File: src/rtl/bcd_to_bin_seq.sv
// Sequential BCD-to-binary converter using reverse double-dabble.
// Each iteration shifts {bcd_r,bin_r} right by one bit. It then subtracts 3 from
// every BCD digit that reached 8 or more. After BW iterations bin_r holds the
// binary value. Digits above 9 are rejected at once with err=1.
module bcd_to_bin_seq #(
   parameter  int NDIGITS = 4,
   localparam int BW      = $clog2(10**NDIGITS)
) (
   input  logic                   clk,
   input  logic                   rst_n,
   input  logic                   start,
   input  logic [4*NDIGITS-1:0]   bcd_in,
   output logic [BW-1:0]          b,
   output logic                   busy,
   output logic                   done,
   output logic                   err
);

   localparam int DW = 4 * NDIGITS;
   localparam int CW = $clog2(BW + 1);

   typedef enum logic [1:0] {IDLE, CONV, DONE} state_t;

   state_t          state, state_n;
   logic [DW-1:0]   bcd_r;
   logic [BW-1:0]   bin_r;
   logic [CW-1:0]   count;

   logic [DW+BW-1:0] shifted;
   logic [DW-1:0]    bcd_nx;
   logic [BW-1:0]    bin_nx;
   logic             accept;
   logic             bad;
   logic             last;

   // True when any packed digit is outside 0..9.
   function automatic logic has_bad_digit(input logic [DW-1:0] d);
      logic r;
      r = 1'b0;
      for (int i = 0; i < NDIGITS; i++) begin
         if (d[4*i +: 4] > 4'd9) r = 1'b1;
      end
      return r;
   endfunction

   // Undo the add-3 step of double-dabble: every digit >= 8 loses 3 (mod 16).
   function automatic logic [DW-1:0] sub3_adjust(input logic [DW-1:0] d);
      logic [DW-1:0] r;
      r = d;
      for (int i = 0; i < NDIGITS; i++) begin
         if (d[4*i +: 4] >= 4'd8) r[4*i +: 4] = d[4*i +: 4] - 4'd3;
      end
      return r;
   endfunction

   // Next-state logic and the combinational part of one conversion iteration.
   always_comb begin
      state_n = state;
      shifted = {bcd_r, bin_r} >> 1;
      bcd_nx  = sub3_adjust(shifted[DW+BW-1:BW]);
      bin_nx  = shifted[BW-1:0];
      accept  = start && (state != CONV);
      bad     = has_bad_digit(bcd_in);
      last    = (count == CW'(BW - 1));
      case (state)
         IDLE, DONE: begin
            if (accept) state_n = bad ? DONE : CONV;
            else        state_n = IDLE;
         end
         CONV: begin
            if (last) state_n = DONE;
         end
         default: state_n = IDLE;
      endcase
   end

   // State register; reset aborts any conversion in progress.
   always_ff @(posedge clk) begin
      if (!rst_n) state <= IDLE;
      else        state <= state_n;
   end

   // Registered outputs, iteration counter and result capture.
   always_ff @(posedge clk) begin
      if (!rst_n) begin
         b     <= '0;
         err   <= 1'b0;
         busy  <= 1'b0;
         done  <= 1'b0;
         count <= '0;
      end else begin
         busy <= (state_n == CONV);
         done <= (state_n == DONE);
         if (accept && bad) begin
            b   <= '0;
            err <= 1'b1;
         end else if (accept) begin
            count <= '0;
         end else if (state == CONV) begin
            count <= count + CW'(1);
            if (last) begin
               b   <= bin_nx;
               err <= 1'b0;
            end
         end
      end
   end

   // Shift registers holding the digits being consumed and the growing binary value.
   always_ff @(posedge clk) begin
      if (accept) begin
         bcd_r <= bcd_in;
         bin_r <= '0;
      end else if (state == CONV) begin
         bcd_r <= bcd_nx;
         bin_r <= bin_nx;
      end
   end

   // All BCD weight must have migrated into bin_r by the final iteration.
   bcd_drained: assert property (@(posedge clk) disable iff (!rst_n)
      (state == CONV && last) |-> (bcd_nx == '0));

endmodule

File: config.mk
export PLATFORM = asap7
export DESIGN_NAME = bcd_to_bin_seq
export DESIGN_NICKNAME = d
export VERILOG_FILES = /design/src/rtl/bcd_to_bin_seq.sv
export SDC_FILE = /design/constraint.sdc
export NUM_CORES = 1
export LEC_CHECK = 0
export ABC_AREA = 0
export BUFFER_PORTS_ARGS = -buffer_cell BUFx2_ASAP7_75t_R
export CAP_MARGIN = 10
export CORE_ASPECT_RATIO = 0.5
export CORE_MARGIN = 1.2
export CORE_UTILIZATION = 56
export CORNER = TC
export CTS_BUF_LIST = BUFx16f_ASAP7_75t_R
export DETAILED_ROUTE_END_ITERATION = 12
export GPL_ROUTABILITY_DRIVEN = 0
export PLACE_DENSITY_LB_ADDON = 0.15
export SETUP_SLACK_MARGIN = 10.0
export SYNTH_ARGS = -nofsm -noshare
export SYNTH_HDL_FRONTEND = slang
export SYNTH_SLANG_ARGS = --single-unit
File: constraint.sdc
# times in ps, capacitances in fF
create_clock -name clk -period 255 [get_ports clk]
set_input_delay 38.25 -clock clk [delete_from_list [all_inputs] [get_ports clk]]
set_output_delay 38.25 -clock clk [all_outputs]
set_load 1 [all_outputs]
; ---- Word level (Yosys, flattened, before mapping)
; Cells that the tools add are included.
[totals]
reg_bits = 53
inputBits = 19
out_inout_bits = 17
[classes]
add_sub_neg = 5
order_cmp = 8
n_eq_ne = 7
mux = 20
bitwise = 3
n_reduce_logical = 11
[op_table]
columns = operator, n
row1 = $mux 16, 2
row2 = $mux 4, 6
row3 = $gt 4x4->1 const B, 4
row4 = $ge 4x4->1 const B, 3
row5 = $sub 4x2->4 const B, 3
row6 = $mux 1, 8
row7 = $mux 2, 3
row8 = $reduce_and 3->1, 2
row9 = $reduce_bool 2->1, 3
row10 = $add 4x1->4 const B, 1
row11 = $eq 2x1->1 const B, 2
row12 = $eq 2x2->1 const B, 2
row13 = $eq 4x4->1 const B, 1
row14 = $ge 3x4->1 const B, 1
row15 = $ne 2x1->1 const B, 2
row16 = $pmux 2 s2, 1
row17 = $reduce_or 2->1, 2
row18 = $sub 3x2->4 const B, 1
row19 = $not 1->1, 3
row20 = $logic_and 1x1->1, 2
row21 = $logic_not 2->1, 1
row22 = $reduce_and 2->1, 1

; ---- Logic depth before layout (Yosys ltp)
; Gate-level depths: netlist of run 1.
[logic_depth]
word_depth = 9
depth_mapped = 6
ltp_nobuf = 4

; ---- Least setup slack after synthesis of run 1
; Ideal clock, no wire load.
[synth_path]
kind = register to register
from = register count[2]
to = register b[11]
setup_ps = 20.1
t_arrival_ps = 218.4
required_ps = 234.9
setup_slack_ps = 16.5
stages_incl_launch_ff = 6
synth_period_minus_slack_ps = 238.5
path_cell_list = DFFHQNx1 OR2x2 OR5x1 BUFx2 NAND2x1 OA211x2
[synth_between]
elab_chain_cells = 2
[synth_lines]
columns = element, line_no
row1 = start: declaration, 27  ; logic [CW-1:0] count;
row2 = start signal: assignment, 100  ; count <= count + CW'(1);
row3 = $eq 4x4->1, 64  ; last = (count == CW'(BW - 1));
row4 = $reduce_and 3->1 (no source line), -
row5 = end signal: assignment, 102  ; b <= bin_nx;
row6 = end: declaration, 13  ; output logic [BW-1:0] b,
; Every way passes these cells.
; A chain may end at the register's enable or synchronous reset.

; ---- Final worst setup path of run 1
[layout_path]
from = register count[0]
to = register b[13]
; Same word-level chain as after synthesis.

==> reports/results.ini, run 1 <==
[route]
wl_per_cell_um=1.772
routed_wl_um=606
drt_iter0_drc=73
firstDrtPassIters=2
via_per_inst=6.985
drc=0
ant_nets=0
num_vias=2389

[place]
io_buffers=35
dp_hpwl_um=430.1
dpl-instance-area_um2=37.76

[finish]
multiInputGateArea_um2=16.10
seq_area_um2=14.58
antenna_cells=0
area_growth_syn_to_layout_pct=17.19
layout-drive-gt1-share_pct=36.51
fill_cells=302
nets=322
finalInstanceArea_um2=39.86

[timing]
worst_pin_slew_ps=82.72
max_slew_margin_pct=74.15
period_needed_ps=236.7
totalNegativeSetupSlack_ps=0
rsz0062_at_grt=no
slew_violations=0
clock_skew_ps=2.627
fin_crit_sh_pct=92.83
max_freq_ghz=4.224
finalSetupViolations=0
hold_viol_final=0

[cts]
clock_latency_ps=41
clockBufferDepth=2
numCtsBuffers=5
cts_resized=0
cts_hold_buf=0
clk_pin_slew_ps=13
h-tree-depth=2
cts.sinks=50
postCtsSetupRepairBufs=0
cts_tree=done
cts_root_buf=BUFx16f

[global_route]
grt_pass1_vias=2255
grt_usage_pct=7.323
gr-total-overflow=0
grt_pass1_wl_um=1004
grt_max_degree=30

[yosys]
ys_types=28
synth_top_area_cell=DFFHQNx1
yosys-top-cells-area=DFFHQNx1 43%, OA211x2 8.9%, NAND2x1 6.4%
ys.flop_type=DFFHQNx1
ys_seq_area_share_pct=42.86
synth_area_um2=34.02
synth_top_cell_area_share_pct=42.86
ys_warn_count=1
avgSynthCellArea_um2=0.1298
yosysMostFrequentCell=DFFHQNx1
synth-seq-cells=50
synth_fp_nets=281
async_reset_ff_share_pct=0
synthTopCellsByCount=50 x DFFHQNx1, 45 x INVx1, 26 x OA211x2
synthCells=262

[pwr]
power_density_nw_per_um2=15070
ir_drop_uv=8976
power.leakage_nw=37.54

[floorplan]
core_area_um2=56.24
die_x_um=13.42
io_pins=36
die_height_um=7.911
row_count=19
die-area_um2=106.2
start_util_pct=60.49

[worst_setup_path]
crit_type=flop to flop
arrival_ps=266
endpoint_kind=flop
slowest_delay_ps=60
reg2regPathDepth=5
crit_family=simple AND/OR/NAND/NOR gates
cp_slowest_cell=DFFHQNx1
path_buf_inv=1
r2r_end=b[13]
timing.rr.start=count[0]
r2r_slack_ps=18
start_kind=flop
crit_path_cell_trace=OR2x2 -> OR5x1 -> BUFx6f -> NAND2x1 -> OA211x2
path_max_fanout=29
cp_data_required_time_ps=284

[worst_hold_path]
hold_end=bcd_r[1]
worstHoldPathType=input pin to flop
min_from=bcd_in[1]
worstHoldPathCells=2

[run]
max_cap_viol_count=0

[run_status]
status=complete, no violations

==> worst max path at each step <==
| stage | from | endpoint | slack (ps) | cells after the start |
|---|---|---|---|---|
| floorplan | count[2] | b[11] | 16 | 5 |
| global placement | bcd_in[14] | b[2] | 25 | 5 |
| detailed placement | count[0] | b[10] | 21 | 5 |
| CTS | count[0] | b[10] | 23 | 5 |
| global route | count[0] | b[2] | 16 | 5 |
| finish | count[0] | b[13] | 18 | 5 |
==> power by group <==
part / leakage (nW) / internal (mW) / switching, mW
registers: 11.1 / 0.251 / 0.0145
logic: 23.1 / 0.0408 / 0.0331
clock network: 3.27 / 0.166 / 0.0951
total: 37.5 / 0.458 / 0.143
==> per-stage QoR <==
step / total power [mW] / worst slack, ps / utilization [%] / hold slack, ps / instances
after global placement: 0.3434 / 24.90 / 67.15 / 53.53 / 334
after floorplan: 0.3293 / 16.48 / - / 41.34 / 262
after CTS: 0.6012 / 23.26 / 70.88 / 26.68 / 342
after detailed placement: 0.3445 / 21.47 / 67.15 / 54.41 / 334
final: 0.6007 / 18.28 / 70.88 / 26.11 / 342
after global routing: 0.6131 / 16.26 / 70.88 / 26.39 / 342
==> cells in the final DEF (no fill, tap or decap), types with 8 or more instances in the layout <==
cell type / netlist / final
DFFHQNx1: 50 / 50
NAND2x1: 25 / 25
AO21x1: 8 / 8
OR3x1: 15 / 15
OA211x2: 26 / 26
BUFx3: 1 / 10
OA21x2: 13 / 13
AOI21x1: 9 / 9
BUFx2: 10 / 35
INVx1: 45 / 45
OAI21x1: 15 / 15
==> state kept, by name (all words and copies together), names as in the netlist <==
register and flops:
b 14, count 4, bin_r 13, err 1, busy 1, bcd_r 16
state 1
==> cell type report <==
cell class | count | area share, %
clock buffers | 6 | 4.828
flip-flops and latches | 50 | 36.58
inverters | 47 | 5.304
clock inverters | 2 | 0.4389
repair buffers | 48 | 9.693
multi-input cells | 151 | 40.38
well taps | 38 | 2.780
==> layer usage <==
| layer | routed length (um) | global-route usage [%] | part of all wire, % | vias to the layer above |
|---|---|---|---|---|
| M6 | 0 | 0 | 0 | 0 |
| M1 | - | - | - | 974 |
| M4 | 62 | 3.057 | 10 | 28 |
| M2 | 246 | 16.54 | 41 | 1256 |
| M5 | 20 | 2.065 | 3.3 | 0 |
| M7 | 0 | 0 | 0 | - |
| M3 | 276 | 14.04 | 46 | 131 |
==> cell families (layout without fill, tap and decap cells) <==
logic type | after synthesis | in the layout | share of synthesized area [%]
xor gates and xnor gates | 6 | 6 | 2.829
DFF | 50 | 50 | 42.86
and+or+nand+nor | 65 | 65 | 17.23
buffers and inverters | 61 | 103 | 9.816
AOI/OAI and AO/OA | 80 | 80 | 27.26
==> worst reg2reg max path, stage delays in order (launching register included) <==
cell and delay [ps]:
DFFHQNx1 60, OR2x2 29, OR5x1 50, BUFx6f 30
NAND2x1 29, OA211x2 28
Note: power is estimated with default switching activity, not from simulation.
==> inputs of run 2 (changes only) <==
--- a/config.mk
+++ b/config.mk
@@ -10,7 +10,7 @@
 export CAP_MARGIN = 10
 export CORE_ASPECT_RATIO = 0.5
 export CORE_MARGIN = 1.2
-export CORE_UTILIZATION = 56
+export CORE_UTILIZATION = 25
 export CORNER = TC
 export CTS_BUF_LIST = BUFx16f_ASAP7_75t_R
 export DETAILED_ROUTE_END_ITERATION = 12
==> reports/results.ini, run 2 (synthesis gave the netlist of run 1 again) <==
[cts]
clockBufferDepth=2  ; unchanged
postCtsSetupRepairBufs=0  ; unchanged
clk_pin_slew_ps=13  ; about the same
cts.sinks=50  ; unchanged
cts_root_buf=BUFx16f
numCtsBuffers=5  ; unchanged
clock_latency_ps=42  ; about the same
cts_hold_buf=0  ; unchanged
cts_tree=done
h-tree-depth=2  ; unchanged

[finish]
reg.largest.list=bcd_r x16, b x14, bin_r x13
finalCoreUtilization_pct=31.70  ; -39 points
layout_common_cells=49 x DFFHQNx1, 45 x INVx1, 35 x BUFx2
finalInstanceArea_um2=40.75  ; +2.2%
max_flop_register=bcd_r
layout_commonest_cell=DFFHQNx1
nets=323  ; +0.31%
antenna_cells=0  ; unchanged
fin_cells=362  ; +5.8%
area_growth_syn_to_layout_pct=19.80
largest_register_ffs=16  ; unchanged
layout-drive-gt1-share_pct=36.84  ; +0.33 points

[route]
wl_m4_um=55  ; -11%
drt_iter0_drc=63  ; -14%
num_vias=2388  ; -0.042%
drc=0  ; unchanged
via_per_inst=6.597  ; -5.6%
wl_m2_um=333  ; +35%
routed.top_layer=M5
firstDrtPassIters=2  ; unchanged
wl_per_cell_um=1.948  ; +9.9%
ant_nets=0  ; unchanged
routed_wl_um=705  ; +16%
wl_m3_um=296  ; +7.2%

[run_status]
status=complete, no violations

[global_route]
gr-total-overflow=0  ; unchanged
grt_pass1_vias=2177  ; -3.5%
grt_max_degree=24  ; -20%
grt_usage_pct=4.353  ; -3.0 points
grt_pass1_wl_um=1116  ; +11%

[run]
max_cap_viol_count=0  ; unchanged

[floorplan]
die-area_um2=201.2  ; +90%
die_height_um=10.65  ; +35%
row_count=29  ; +10
core_area_um2=128.5  ; +130%
io_pins=36  ; unchanged
start_util_pct=26.46  ; -34 points
die_x_um=18.90  ; +41%

[timing]
period_needed_ps=236.6  ; -0.08240 ps
fin_crit_sh_pct=92.80  ; about the same
fin_hold_ws_ps=25.78  ; -0.3216 ps
rsz0062_at_grt=no
totalNegativeSetupSlack_ps=0  ; unchanged
hold_viol_final=0  ; unchanged
max_slew_margin_pct=65.08  ; -9.1 points
max_freq_ghz=4.226  ; about the same
finalSetupViolations=0  ; unchanged
slew_violations=0  ; unchanged
fin_ws_ps=18.36  ; +0.08240 ps
worst_pin_slew_ps=111.8  ; +29.03 ps
clock_skew_ps=3.030  ; +0.4028 ps

[pwr]
power_frac_comb_pct=12.0  ; -0.3 points
pwr-share-seq_pct=42.6  ; -1.6 points
swShare_pct=22.83  ; -0.93 points
power.internal_uw=480.8  ; +5.0%
power_density_nw_per_um2=15290  ; +1.5%
ir_drop_uv=5584  ; -38%
p_switching_uw=142.2  ; -0.35%
power.leakage_nw=38.25  ; +1.9%
total_power_uw=623.1  ; +3.7%
clkPwrFrac_pct=45.4  ; +1.9 points

[place]
dpl-instance-area_um2=38.49  ; +1.9%
place_inst=355  ; +6.3%
dpl_worst_slack_ps=10.69  ; -10.78 ps
io_buffers=35  ; unchanged
dp_hpwl_um=532.2  ; +24%

[worst_setup_path]
path_max_fanout=14  ; -52%
path_buf_inv=1  ; unchanged
cp_data_required_time_ps=283  ; about the same
crit_path_cell_trace=NAND2x1 -> BUFx6f -> OA211x2 -> AO21x1
slowest_delay_ps=76  ; +16 ps
arrival_ps=265  ; about the same
endpoint_kind=flop
crit_type=flop to flop
crit_family=flip-flops
cp_slowest_cell=DFFHQNx2
start_kind=flop

[worst_hold_path]
worstHoldPathType=input pin to flop

## run 2: path summary, 6_finish.rpt
check | from | to | slack (ps) | cells past startpoint
worst max-delay path | state[1] | bcd_r[13] | 18 | 4
worst min-delay path | bcd_in[1] | bcd_r[1] | 26 | 2
worst max register to register | state[1] | bcd_r[13] | 18 | 4
worst min register to register | bin_r[5] | bin_r[4] | 54 | 1
## run 2: worst register-to-register path, stage by stage (launching register included)
cell and delay [ps]:
DFFHQNx2 76, NAND2x1 65, BUFx6f 39, OA211x2 29
AO21x1 16
## run 2: layer usage
layer  vias to the layer above  GRT usage [%]
M3                         102          7.278
M1                         975              -
M5                           0          1.398
M6                           0              0
M7                           -              0
M4                          26          1.540
M2                        1285          11.03
## run 2: final cells by class
type | count | area (um2)
Inverter | 47 | 2.114
Fill cell | 611 | 87.79
Timing Repair Buffer | 49 | 4.010
Multi-Input combinational cell | 151 | 16.10
Clock buffer | 7 | 2.245
Sequential cell | 50 | 14.59
Tap cell | 58 | 1.691
## run 2: power groups by stage
| stage | Sequential, mW | Combinational, mW | Clock (mW) |
|---|---|---|---|
| finish | 0.266 | 0.0747 | 0.283 |
| floorplan | 0.269 | 0.0601 | 0 |
| global placement | 0.272 | 0.0745 | 0 |
| detailed placement | 0.272 | 0.0749 | 0 |
| global route | 0.267 | 0.0790 | 0.290 |
| CTS | 0.266 | 0.0752 | 0.284 |
## run 2: what timing repair did
item,4_1_cts,5_1_grt
setup endpoints to repair,0,12
gates resized for setup,0,1
hold endpoints to repair,0,0
==> inputs of run 3 (changes only) <==
--- a/config.mk
+++ b/config.mk
@@ -8,14 +8,14 @@
 export ABC_AREA = 0
 export BUFFER_PORTS_ARGS = -buffer_cell BUFx2_ASAP7_75t_R
 export CAP_MARGIN = 10
-export CORE_ASPECT_RATIO = 0.5
+export CORE_ASPECT_RATIO = 1.2
 export CORE_MARGIN = 1.2
 export CORE_UTILIZATION = 25
 export CORNER = TC
 export CTS_BUF_LIST = BUFx16f_ASAP7_75t_R
 export DETAILED_ROUTE_END_ITERATION = 12
 export GPL_ROUTABILITY_DRIVEN = 0
-export PLACE_DENSITY_LB_ADDON = 0.15
+export PLACE_DENSITY_LB_ADDON = 0.08
 export SETUP_SLACK_MARGIN = 10.0
 export SYNTH_ARGS = -nofsm -noshare
 export SYNTH_HDL_FRONTEND = slang
==> reports/results.ini, run 3 (synthesis gave the netlist of run 1 again) <==
[floorplan]
io_pins=36  ; unchanged
die-area_um2=198.0  ; -1.6%
core_area_um2=131.5  ; +2.3%
die_height_um=15.18  ; +43%
row_count=46  ; +59%
die_x_um=13.05  ; -31%
start_util_pct=25.88  ; -0.59 points

[global_route]
grt_pass1_wl_um=1137  ; +1.9%
grt_usage_pct=4.556  ; +0.20 points
grt_max_degree=30  ; +25%
gr-total-overflow=0  ; unchanged
grt_pass1_vias=2232  ; +2.5%

[run_status]
status=complete, no violations

[worst_setup_path]
cp_data_required_time_ps=284  ; about the same
endpoint_kind=flop
crit_path_cell_trace=INVx4 -> OR5x1 -> BUFx6f -> NAND2x1 -> OA211x2
cp_slowest_cell=DFFHQNx1
r2r_slack_ps=24  ; +5 ps
crit_type=flop to flop
timing.rr.start=state[1]
reg2regPathDepth=5  ; +1
crit_family=simple AND/OR/NAND/NOR gates
arrival_ps=260  ; -5 ps
start_kind=flop
r2r_end=b[0]
slowest_delay_ps=63  ; -13 ps
path_buf_inv=2  ; +1
path_max_fanout=29  ; +15

[finish]
layout_commonest_cell=DFFHQNx1
reg.largest.list=bcd_r x16, b x14, bin_r x13
max_flop_register=bcd_r
layout_common_cells=50 x DFFHQNx1, 45 x INVx1, 35 x BUFx2
nets=323  ; unchanged
largest_register_ffs=16  ; unchanged
layout-drive-gt1-share_pct=36.72  ; -0.12 points
antenna_cells=0  ; unchanged
fin_cells=397  ; +9.7%
area_growth_syn_to_layout_pct=22.72

[cts]
h-tree-depth=2  ; unchanged
clockBufferDepth=2  ; unchanged
cts_hold_buf=0  ; unchanged
cts_root_buf=BUFx16f
cts_tree=done
postCtsSetupRepairBufs=0  ; unchanged
cts_resized=0  ; unchanged
clk_pin_slew_ps=13  ; about the same
cts.sinks=50  ; unchanged
numCtsBuffers=5  ; unchanged
clock_latency_ps=42  ; about the same

[timing]
period_needed_ps=231.3  ; -5.311 ps
slew_violations=0  ; unchanged
max_freq_ghz=4.323  ; +2.3%
rsz0062_at_grt=no
finalSetupViolations=0  ; unchanged
totalNegativeSetupSlack_ps=0  ; unchanged
max_slew_margin_pct=75.53  ; +10 points
fin_ws_ps=23.67  ; +5.311 ps
worst_pin_slew_ps=78.29  ; -33.47 ps
hold_viol_final=0  ; unchanged
clock_skew_ps=2.418  ; -0.6125 ps
fin_crit_sh_pct=90.72  ; -2.1 points

[route]
wl_per_cell_um=1.786  ; -8.3%
firstDrtPassIters=3  ; +1
num_vias=2324  ; -2.7%
ant_nets=0  ; unchanged
drt_iter0_drc=43  ; -32%
via_per_inst=5.854  ; -11%
drc=0  ; unchanged
routed_wl_um=709  ; +0.57%

[pwr]
total_power_uw=625.6  ; +0.41%
ir_drop_uv=4226  ; -24%
power_density_nw_per_um2=14990  ; -2.0%
power.leakage_nw=38.12  ; -0.33%

[worst_hold_path]
min_from=bcd_in[1]
worstHoldPathCells=2  ; unchanged
worstHoldPathType=input pin to flop
hold_end=bcd_r[1]

[place]
dp_hpwl_um=522.9  ; -1.7%
io_buffers=35  ; unchanged
place_inst=389  ; +9.6%
dpl_worst_slack_ps=20.25  ; +9.557 ps

[run]
max_cap_viol_count=0  ; unchanged

run 3: cell count changes in the layout (fill, tap and decap cells not counted), sizes merged:
cell  delta
INV      +1
run 3: area by class of cell:
| type | instances | area (um2) |
|---|---|---|
| Tap cell | 92 | 2.683 |
| Sequential cell | 50 | 14.58 |
| Clock inverter | 1 | 0.07290 |
| Timing Repair Buffer | 49 | 3.951 |
| Multi-Input combinational cell | 151 | 16.10 |
| Clock buffer | 7 | 2.245 |
| Inverter | 47 | 2.114 |
| Fill cell | 639 | 89.71 |
run 3: layer usage:
| metal | track usage, % | part of all wire (%) | wire [um] |
|---|---|---|---|
| M2 | 10.35 | 44 | 311 |
| M3 | 8.662 | 47 | 331 |
| M4 | 1.754 | 6.6 | 47 |
| M5 | 1.478 | 2.5 | 18 |
| M6 | 0 | 0 | 0 |
| M7 | 0 | 0 | 0 |
run 3: worst max path at each step:
stage | startpoint | cells past startpoint | to
2_1_floorplan | count[2] | 5 | b[11]
3_3_place_gp | busy | 5 | bcd_r[11]
3_5_place_dp | bcd_in[14] | 5 | b[0]
4_1_cts | busy | 5 | bcd_r[11]
5_1_grt | busy | 5 | bcd_r[11]
6_report | state[1] | 5 | b[0]
run 3: through the flow:
stage / hold slack [ps] / cell area (um2) / util [%]
finish: 25.23 / 41.74 / 31.75
floorplan: 41.34 / 34.02 / -
detailed placement: 54.33 / 39.42 / 29.99
global route: 25.56 / 41.74 / 31.75
CTS: 24.31 / 41.74 / 31.75
global placement: 55.09 / 39.42 / 29.99
run 3: report_power, final:
part / total [mW] / internal [mW] / switching, mW / leakage [nW]
Sequential: 0.265 / 0.251 / 0.0145 / 11.1
Combinational: 0.0748 / 0.0412 / 0.0337 / 23.3
Clock: 0.286 / 0.190 / 0.0951 / 3.66
Total: 0.626 / 0.482 / 0.143 / 38.1
